<file path="config.mk">
export PLATFORM = asap7
export DESIGN_NAME = bus_grant_ctrl
export DESIGN_NICKNAME = d
export VERILOG_FILES = /design/src/rtl/bus_arb_pkg.sv /design/src/rtl/onehot_to_bin.sv /design/src/rtl/bus_grant_ctrl.sv
export SDC_FILE = /design/constraint.sdc
export NUM_CORES = 1
export LEC_CHECK = 0
export ABC_AREA = 1
export BUFFER_PORTS_ARGS = -buffer_cell BUFx2_ASAP7_75t_R
export CAP_MARGIN = 10
export CORE_UTILIZATION = 52
export CORNER = TC
export CTS_BUF_LIST = BUFx8_ASAP7_75t_R BUFx16f_ASAP7_75t_R
export DETAILED_ROUTE_END_ITERATION = 6
export PLACE_DENSITY = 0.86
export SLEW_MARGIN = 10
export SYNTH_ARGS = -nofsm -noshare
export SYNTH_HDL_FRONTEND = slang
export SYNTH_HIERARCHICAL = 1
export SYNTH_MINIMUM_KEEP_SIZE = 0
export SYNTH_SLANG_ARGS = --single-unit
</file>
<file path="constraint.sdc">
# times in ps, capacitances in fF
create_clock -name clk -period 220 [get_ports clk]
set_input_delay 33 -clock clk [delete_from_list [all_inputs] [get_ports clk]]
set_output_delay 33 -clock clk [all_outputs]
set_load 2 [all_outputs]
</file>
<file path="src/rtl/bus_arb_pkg.sv">
// Shared types and sizing for the shared-bus arbitration path.
// Used by the grant controller and the one-hot encoder.
package bus_arb_pkg;

    localparam int NUM_MASTERS = 8;
    localparam int ID_W        = 3;

    typedef enum logic [1:0] {
        IDLE   = 2'd0,
        SAMPLE = 2'd1,
        GRANT  = 2'd2,
        TURN   = 2'd3
    } arb_state_t;

endpackage

</file>
<file path="src/rtl/onehot_to_bin.sv">
// One-hot to binary index encoder (8 -> 3).
// Shared by the grant path and bus decode logic.
module onehot_to_bin
    import bus_arb_pkg::*;
(
    input  logic [NUM_MASTERS-1:0] onehot,
    output logic [ID_W-1:0]        bin
);

    // OR-reduction form: exact for one-hot inputs, no priority chain.
    always_comb begin
        bin = '0;
        for (int i = 0; i < NUM_MASTERS; i++) begin
            if (onehot[i]) begin
                bin = bin | ID_W'(i);
            end
        end
    end

endmodule

</file>
<file path="src/rtl/bus_grant_ctrl.sv">
// Bus grant controller: arbitrates through the external priority generator,
// holds the grant until request drop or hold timeout, then inserts a dead cycle.
module bus_grant_ctrl
    import bus_arb_pkg::*;
#(
    parameter int MAX_HOLD = 64,
    parameter int CNT_W    = 7
) (
    input  logic                   clk,
    input  logic                   rst,
    input  logic [NUM_MASTERS-1:0] req,
    output logic [NUM_MASTERS-1:0] pri_req,
    output logic                   pri_en,
    input  logic [NUM_MASTERS-1:0] pri_onehot,
    output logic [NUM_MASTERS-1:0] grant,
    output logic [ID_W-1:0]        grant_id,
    output logic                   bus_busy,
    output logic                   timeout
);

    arb_state_t             state, state_n;
    logic [NUM_MASTERS-1:0] grant_n;
    logic [ID_W-1:0]        grant_id_n;
    logic                   bus_busy_n;
    logic                   timeout_n;
    logic [CNT_W-1:0]       hold_cnt, hold_cnt_n;
    logic [NUM_MASTERS-1:0] penalty_mask, penalty_mask_n;
    logic [ID_W-1:0]        winner_id;
    logic                   winner_valid;

    onehot_to_bin u_enc (
        .onehot (pri_onehot),
        .bin    (winner_id)
    );

    assign pri_req      = req & ~penalty_mask;
    // Winner must still be requesting when the registered result arrives.
    assign winner_valid = (pri_onehot != '0) && ((pri_onehot & req) != '0);

    always_ff @(posedge clk) begin
        if (rst) begin
            state        <= IDLE;
            grant        <= '0;
            grant_id     <= '0;
            bus_busy     <= 1'b0;
            timeout      <= 1'b0;
            hold_cnt     <= '0;
            penalty_mask <= '0;
        end else begin
            state        <= state_n;
            grant        <= grant_n;
            grant_id     <= grant_id_n;
            bus_busy     <= bus_busy_n;
            timeout      <= timeout_n;
            hold_cnt     <= hold_cnt_n;
            penalty_mask <= penalty_mask_n;
        end
    end

    always_comb begin
        state_n        = state;
        grant_n        = grant;
        grant_id_n     = grant_id;
        bus_busy_n     = bus_busy;
        timeout_n      = 1'b0;
        hold_cnt_n     = hold_cnt;
        penalty_mask_n = penalty_mask;
        pri_en         = 1'b0;

        case (state)
            IDLE: begin
                if (pri_req != '0) begin
                    // Kept low under reset so the generator never latches then.
                    pri_en  = ~rst;
                    state_n = SAMPLE;
                end else if (penalty_mask != '0) begin
                    penalty_mask_n = '0;
                end
            end

            SAMPLE: begin
                if (winner_valid) begin
                    grant_n        = pri_onehot;
                    grant_id_n     = winner_id;
                    bus_busy_n     = 1'b1;
                    hold_cnt_n     = CNT_W'(1);
                    penalty_mask_n = '0;
                    state_n        = GRANT;
                end else begin
                    state_n = IDLE;
                end
            end

            GRANT: begin
                if (!req[grant_id]) begin
                    grant_n    = '0;
                    bus_busy_n = 1'b0;
                    hold_cnt_n = '0;
                    state_n    = TURN;
                end else if (hold_cnt == CNT_W'(MAX_HOLD)) begin
                    grant_n        = '0;
                    bus_busy_n     = 1'b0;
                    timeout_n      = 1'b1;
                    penalty_mask_n = grant;
                    hold_cnt_n     = '0;
                    state_n        = TURN;
                end else begin
                    hold_cnt_n = hold_cnt + CNT_W'(1);
                end
            end

            TURN: begin
                state_n = IDLE;
            end

            default: begin
                state_n = IDLE;
            end
        endcase
    end

endmodule

</file>
==> impl_metrics.toml, run 1 <==
[clock_tree]
path_clk_slew_ps = 14
clock_path_buffers = 2
cts_tree = "built"
htreeDepth = 2
cts.root.buffer_cell = "BUFx8"
hold_buffers = 0
cts.sinks = 30
insertion_delay_ps = 47
cts_buffers = 5

[sta]
period_needed_ps = 264
skew_ps = 2.12
slew_headroom = 0.764
setup_tns_ps = -924
worstMarginPinSlew_ps = 75.4
finalMaxSlewViolations = 0
setup_violations = 27
fin_ws_ps = -43.6
max_freq_mhz = 3790
timing.final.crit_share = 1.20
hold_viol_final = 0
rsz0062_at_grt = "yes"

[detailed_routing]
avgRoutedWirePerCell_um = 1.56
remaining_drc_errors = 0
first_iter_violations = 24
drtAntennaViolNets = 0
avgViaCountPerCell = 5.88
first_pass_iters = 3
routed_wl_um = 635
vias = 2388

[grt]
grt_pass1_wl_um = 1060
gr-total-overflow = 0
grt_max_degree = 15
grt_pass1_vias = 2344
grt_usage = 0.0860

[setup_path]
worstPathArrival_ps = 298
cp_max_fo = 14
end_kind = "register"
crit_path_start_kind = "register"
path_class = "register to register"
crit_required_ps = 254

[floorplanning]
core_area_um2 = 58.0
rows = 28
dieArea_um2 = 94.6
fp.dieW_um = 9.73
io_pins = 40
die-height_um = 9.73
initial_utilization = 0.536

[status]
outcome = "finished, violations left"
violations = "negative setup slack"

[logic_synthesis]
ys.flop_type = "DFFHQNx1"
netlist_area_um2 = 31.1
synth-warning-count = 33
yosys-top-cells-area = "DFFHQNx1 28%, OAI21x1 9.8%, NAND2x1 9.6%, NOR2x2 7.5%, NOR2x1 6.2%"
syn-instance-count = 249
yosys.area.top_type_share = 0.282
synth_nets = 267
yosysTopAreaCell = "DFFHQNx1"
syn_area_per_cell_um2 = 0.125
yosysSeqAreaShare = 0.282
synth-seq-cells = 30
async_reset_ff_frac = 0
yosysUniqueCellTypes = 27

[place]
gp_congestion = 0.587
post-place-ws_ps = -42.0
dpl_cell_area_um2 = 39.5
hpwl_um = 504
io_buffers = 39

[pwr]
irDropWorstVdd_v = 0.00414
power_density_nw_per_um2 = 16300
p_leak_uw = 0.0402

[finish]
stdcell_area_um2 = 41.8
antenna_cells = 0
nets = 367
drive_gt1_frac = 0.514
syn_to_final_growth_pct = 34.7

[flow_run]
cap_viol_max_count = 0

[worst_hold_path]
hold_class = "input pin to register"
cells in the mapped netlist (3+ instances only):
cell      number
NAND2x1       34
DFFHQNx1      30
INVx1         27
OAI21x1       26
NOR2x1        22
NOR2x2        16
AND2x2        14
AND3x1        14
AOI21x1       13
OA21x2        10
NAND2x2        7
INVx2          6
XOR2x2         5
AND2x4         4
AOI22x1        4
BUFx6f         3
registers in the layout, summed over array words and instances (netlist names):
signal and count:
penalty_mask 8, state 2, grant_id 3, bus_busy 1
grant 8, hold_cnt 7, timeout 1
cell usage in the layout (no fill, tap or decap):
cell | netlist | layout
NOR2x1 | 22 | 19
BUFx2 | 2 | 38
AND2x4 | 4 | 6
AO22x2 | 1 | 1
NAND3x1 | 2 | 2
INVx11 | 1 | 1
NAND3x2 | 1 | 1
AND3x1 | 14 | 14
NAND2x1 | 34 | 32
AOI21x1 | 13 | 13
OA21x2 | 10 | 10
INVx2 | 6 | 7
BUFx6f | 3 | 8
AOI22x1 | 4 | 4
AND2x6 | 0 | 1
NAND2x2 | 7 | 9
INVx1 | 27 | 28
AND2x2 | 14 | 12
NOR2x2 | 16 | 19
OAI21x1 | 26 | 26
BUFx8 | 0 | 6
DFFHQNx1 | 30 | 30
OR3x1 | 1 | 1
XOR2x2 | 5 | 5
OR2x2 | 1 | 1
AO21x1 | 1 | 1
BUFx3 | 0 | 55
logic make-up (layout without fill, tap and decap cells):
family | Yosys count | after routing | share of synthesized area
AND/OR/NAND/NOR | 116 | 117 | 0.389
AO/OA/AOI/OAI | 55 | 55 | 0.206
buffers and inverters | 43 | 143 | 0.0981
flip-flops | 30 | 30 | 0.282
XOR/XNOR | 5 | 5 | 0.0258
path summary, 6_finish.rpt:
path	startpoint	to	slack, ps	depth (start not counted)
worst min register to register	bus_busy	bus_busy	63	3
worst max-delay path	grant_id[1]	penalty_mask[7]	-44	9
worst min-delay path	rst	hold_cnt[5]	32	3
worst max register to register	grant_id[1]	penalty_mask[7]	-44	9
layout make-up:
cell class / instances / area [um2]
clock buffers: 6 / 1.05
repair buffers: 101 / 8.75
flip-flops and latches: 30 / 8.75
inverters: 34 / 1.72
multi-input cells: 177 / 19.8
well taps: 56 / 1.63
fillers: 260 / 16.1
clock inverters: 2 / 0.102
per-layer routing:
layer	vias up	track usage	wire length (um)
M5	0	0.0255	21
M7	-	0	0
M2	1260	0.178	234
M1	981	-	-
M4	28	0.0211	47
M3	119	0.189	332
M6	0	0	0
critical path: stages, from the launching register on:
cell and delay [ps]:
DFFHQNx1 53, BUFx6f 28, INVx11 12, NOR2x2 10, OAI21x1 18, NOR2x2 18
OAI21x1 27, NAND3x2 33, AND2x2 35, NOR2x2 10
through the flow:
| step | util | total power (uW) | hold slack (ps) | std cells |
|---|---|---|---|---|
| after floorplan | - | 440 | 42.2 | 249 |
| after global placement | 0.681 | 510 | 62.8 | 389 |
| after detailed placement | 0.681 | 516 | 63.2 | 389 |
| after CTS | 0.713 | 677 | 31.3 | 403 |
| after global routing | 0.722 | 702 | 32.5 | 406 |
| final | 0.722 | 682 | 31.7 | 406 |
report_power, final:
part,leakage (uW),switching [uW],internal [uW]
clock network,0.00151,59.6,94.1
logic,0.0320,170,151
registers,0.00669,12.7,195
total,0.0402,242,440
what timing repair did:
action                     in CTS  in global routing
pin swaps                      16                 11
setup buffers                   5                  3
gates resized for setup         3                  5
gates cloned                    1                  0
setup endpoints to repair      27                 27
No activity file was read; power rests on OpenSTA's default activity.
==> run 2, diff against run 1 <==
--- a/config.mk
+++ b/config.mk
@@ -6,11 +6,12 @@
 export NUM_CORES = 1
 export LEC_CHECK = 0
 export ABC_AREA = 1
-export BUFFER_PORTS_ARGS = -buffer_cell BUFx2_ASAP7_75t_R
+export BUFFER_PORTS_ARGS = -buffer_cell BUFx3_ASAP7_75t_R
 export CAP_MARGIN = 10
 export CORE_UTILIZATION = 52
 export CORNER = TC
 export CTS_BUF_LIST = BUFx8_ASAP7_75t_R BUFx16f_ASAP7_75t_R
+export CTS_CLUSTER_SIZE = 8
 export DETAILED_ROUTE_END_ITERATION = 6
 export PLACE_DENSITY = 0.86
 export SLEW_MARGIN = 10
==> impl_metrics.toml, run 2 (same netlist as run 1, synthesis figures left out) <==
[status]
outcome = "finished, violations left"
violations = "negative setup slack"

[sta]
fin_ws_ps = -37.7
setup_violations = 27
hold_viol_final = 0
worstMarginPinSlew_ps = 73.2
rsz0062_at_grt = "yes"
max_freq_mhz = 3880
skew_ps = 2.51
period_needed_ps = 258
timing.final.crit_share = 1.17
setup_tns_ps = -761
slew_headroom = 0.771
finalMaxSlewViolations = 0
whs_ps = 12.6

[finish]
multi_input_comb_area_um2 = 19.8
final_common_cell = "BUFx3"
nets = 366
top_regs = "grant (8), penalty_mask (8), hold_cnt (7)"
antenna_cells = 0
final_cell_mix = "93 x BUFx3, 31 x NAND2x1, 30 x DFFHQNx1"
nFillCells = 253
syn_to_final_growth_pct = 37.5
final-seq-area_um2 = 8.75
drive_gt1_frac = 0.516

[floorplanning]
initial_utilization = 0.536
rows = 28
die-height_um = 9.73
dieArea_um2 = 94.6
core_area_um2 = 58.0
io_pins = 40
fp.dieW_um = 9.73

[setup_path]
reg2reg_from = "grant_id[1]"
path_class = "register to register"
crit_required_ps = 254
crit_path_start = "grant_id[1]"
worstRegToRegCells = 9
cp_max_fo = 14
crit_path_start_kind = "register"
end_kind = "register"
timing.rr.end = "penalty_mask[3]"
rrSetupSlack_ps = -38
endpoint = "penalty_mask[3]"
worstPathArrival_ps = 292

[pwr]
internal-power_uw = 491
p_sw_uw = 248
p_comb_frac = 0.439
power_frac_seq = 0.280
p_sw_frac = 0.335
power_density_nw_per_um2 = 17300
p_leak_uw = 0.0422
p_clk_frac = 0.281
irDropWorstVdd_v = 0.00421

[grt]
grt_pass1_vias = 2338
gr-total-overflow = 0
grt_usage = 0.0823
grt_pass1_wl_um = 1020
grt_max_degree = 15

[clock_tree]
path_clk_slew_ps = 15
cts_tree = "built"
insertion_delay_ps = 47
cts_buffers = 5
clock_path_buffers = 2
cts.sinks = 30
htreeDepth = 2
cts.root.buffer_cell = "BUFx8"

[detailed_routing]
vias = 2377
first_pass_iters = 3
drtAntennaViolNets = 0
avgViaCountPerCell = 5.87
avgRoutedWirePerCell_um = 1.54
routed_wl_um = 625
first_iter_violations = 28
remaining_drc_errors = 0

[place]
io_buffers = 39
hpwl_um = 495
gp_congestion = 0.589

[flow_run]
cap_viol_max_count = 0

[worst_hold_path]
hold_class = "input pin to register"
## run 2: metal layers
layer | GRT usage | vias up | wire (um)
M7 | 0 | - | 0
M6 | 0 | 0 | 0
M5 | 0.0268 | 0 | 23
M4 | 0.0245 | 28 | 45
M3 | 0.182 | 115 | 334
M2 | 0.162 | 1255 | 221
M1 | - | 979 | -
## run 2: power groups by stage
stage / Clock [uW] / Combinational, uW / Sequential [uW]
2_1_floorplan: 0 / 225 / 216
4_1_cts: 208 / 324 / 207
6_report: 207 / 324 / 207
5_1_grt: 213 / 337 / 208
3_5_place_dp: 0 / 307 / 214
3_3_place_gp: 0 / 304 / 213
## run 2: timing repair
item                                    4_1_cts  5_1_grt
setup buffers                                 5        2
pin swaps                                    16        7
resized for setup                             3        3
hold buffers                                  0        0
gates cloned                                  1        0
endpoints found under the hold margin         0        0
endpoints found under the setup margin       27       27
## run 2: metrics by stage
stage | power (uW) | instances | utilization | setup WS, ps | cell area, um2
after detailed placement | 520 | 389 | 0.689 | -40.1 | 40.0
after global placement | 517 | 389 | 0.689 | -36.9 | 40.0
after floorplan | 440 | 249 | - | -33.9 | 31.4
after global routing | 758 | 405 | 0.736 | -49.1 | 42.7
after CTS | 739 | 403 | 0.730 | -38.4 | 42.3
final | 739 | 405 | 0.736 | -37.7 | 42.7
## run 2: worst max-delay path, cell delays in order, from the launching register on
cell and delay (ps):
DFFHQNx1 52, BUFx6f 27, INVx11 12, NOR2x2 10, NOR2x1 17, NOR2x2 18, OAI21x1 26, NAND3x2 33
AND2x2 35, NOR2x2 11
## run 2: worst min path at each step
stage,startpoint,end,slack [ps],depth (start not counted)
finish,pri_onehot[0],grant[0],13,3
global route,pri_onehot[0],grant[0],13,3
CTS,pri_onehot[0],grant[0],13,3
detailed placement,pri_onehot[0],grant[0],63,3
global placement,bus_busy,bus_busy,63,3
floorplan,pri_onehot[1],grant[1],42,2
## run 2: area by class of cell
class / instances / share of cell area
multi-input combinational: 177 / 0.465
timing repair buffer: 100 / 0.214
sequential: 30 / 0.205
inverter: 34 / 0.0403
tap: 56 / 0.0383
clock buffer: 7 / 0.0355
clock inverter: 1 / 0.00171
==> run 3, diff against run 2 <==
--- a/config.mk
+++ b/config.mk
@@ -13,7 +13,7 @@
 export CTS_BUF_LIST = BUFx8_ASAP7_75t_R BUFx16f_ASAP7_75t_R
 export CTS_CLUSTER_SIZE = 8
 export DETAILED_ROUTE_END_ITERATION = 6
-export PLACE_DENSITY = 0.86
+export PLACE_DENSITY = 0.79
 export SLEW_MARGIN = 10
 export SYNTH_ARGS = -nofsm -noshare
 export SYNTH_HDL_FRONTEND = slang
==> impl_metrics.toml, run 3 (same netlist as run 1, synthesis figures left out) <==
[floorplanning]
initial_utilization = 0.536
io_pins = 40
rows = 28
dieArea_um2 = 94.6
core_area_um2 = 58.0
fp.dieW_um = 9.73
die-height_um = 9.73

[detailed_routing]
avgViaCountPerCell = 5.93
vias = 2420
remaining_drc_errors = 0
drtAntennaViolNets = 0
first_iter_violations = 35
avgRoutedWirePerCell_um = 1.57
routed_wl_um = 639
first_pass_iters = 2

[setup_path]
crit_path_start_kind = "register"
path_common_cell = "NAND2x1"
worstPathArrival_ps = 225
path_class = "register to output port"
crit_required_ps = 187
cp_cell_sequence = "NAND2x1 > NAND2x1 > NOR2x1 > NAND2x1 > AND3x1 > BUFx3"
critPathBufInv = 1
end_kind = "output port"
slowest_delay_ps = 63
cp_max_fo = 3
critical-path-top-delay-family = "simple AND/OR/NAND/NOR gates"
critPathSlowestCell = "DFFHQNx1"

[finish]
multi_input_comb_area_um2 = 20.3
final_cells = 408
nets = 369
utilization = 0.742
final-seq-area_um2 = 8.75
nFillCells = 281
syn_to_final_growth_pct = 38.5
final_common_cell = "BUFx3"
antenna_cells = 0
drive_gt1_frac = 0.517
final_cell_mix = "91 x BUFx3, 31 x NAND2x1, 30 x DFFHQNx1"
stdcell_area_um2 = 43.0
top_regs = "grant (8), penalty_mask (8), hold_cnt (7)"

[place]
hpwl_um = 507
post-place-cells = 387
io_buffers = 39
dpl_cell_area_um2 = 39.8
gp_congestion = 0.533

[worst_hold_path]
hold_class = "input pin to register"

[grt]
grt_pass1_vias = 2277
gr-total-overflow = 0
grt_max_degree = 16
grt_pass1_wl_um = 1030
grt_usage = 0.0849

[sta]
worstMarginPinSlew_ps = 70.7
setup_violations = 28
rsz0062_at_grt = "yes"
skew_ps = 2.06
slew_headroom = 0.779
hold_viol_final = 0
period_needed_ps = 258
fin_ws_ps = -37.6
finalMaxSlewViolations = 0
timing.final.crit_share = 1.17
max_freq_mhz = 3880

[pwr]
p_leak_uw = 0.0427
irDropWorstVdd_v = 0.00397
power_density_nw_per_um2 = 16200

[clock_tree]
cts.sinks = 30
cts_buffers = 5
htreeDepth = 2
path_clk_slew_ps = 14
clock_path_buffers = 2
cts.root.buffer_cell = "BUFx8"
cts_tree = "built"
insertion_delay_ps = 47
hold_buffers = 0

[flow_run]
cap_viol_max_count = 0

[status]
outcome = "finished, violations left"
violations = "negative setup slack"
[run 3: power by group]
part	switching (uW)	internal [uW]	total, uW	leakage, uW
Sequential	12.3	195	207	0.00669
Clock	61.2	80.6	142	0.00132
Combinational	177	173	350	0.0347
Total	250	449	699	0.0427
[run 3: path summary, 6_finish.rpt]
check | startpoint | end | slack, ps | cells after the start
worst max-delay path | penalty_mask[2] | pri_en | -38 | 6
worst min-delay path | pri_onehot[0] | grant[0] | 29 | 4
worst max register to register | grant_id[1] | penalty_mask[2] | -36 | 10
worst min register to register | bus_busy | bus_busy | 64 | 3
[run 3: per-stage QoR]
step | power, uW | setup slack, ps | setup TNS, ps | hold slack [ps]
floorplan | 440 | -33.9 | -552 | 42.2
global placement | 517 | -34.7 | -522 | 63.0
detailed placement | 521 | -39.6 | -590 | 63.8
CTS | 671 | -35.7 | -467 | 28.3
global route | 719 | -43.7 | -702 | 28.6
finish | 699 | -37.6 | -514 | 29.1
[run 3: cell type report]
| cell class | instances | share of cell area |
|---|---|---|
| Sequential cell | 30 | 0.203 |
| Tap cell | 56 | 0.0380 |
| Clock inverter | 3 | 0.00373 |
| Clock buffer | 5 | 0.0203 |
| Multi-Input combinational cell | 178 | 0.472 |
| Timing Repair Buffer | 102 | 0.222 |
| Inverter | 34 | 0.0403 |
[run 3: repair_timing]
action	4_1_cts	5_1_grt
setup endpoints to repair	27	28
pin swaps	28	13
setup buffers	6	6
cloned	1	1
gates resized for setup	7	9
[run 3: tightest hold or removal path: stages]
cell,delay (ps)
BUFx3,16
BUFx3,17
NAND2x1,12
AOI21x1,9
[run 3: layer usage]
layer,global-route usage,routed length [um]
M7,0,0
M6,0,0
M4,0.0236,55
M3,0.181,343
M2,0.176,217
M5,0.0286,22
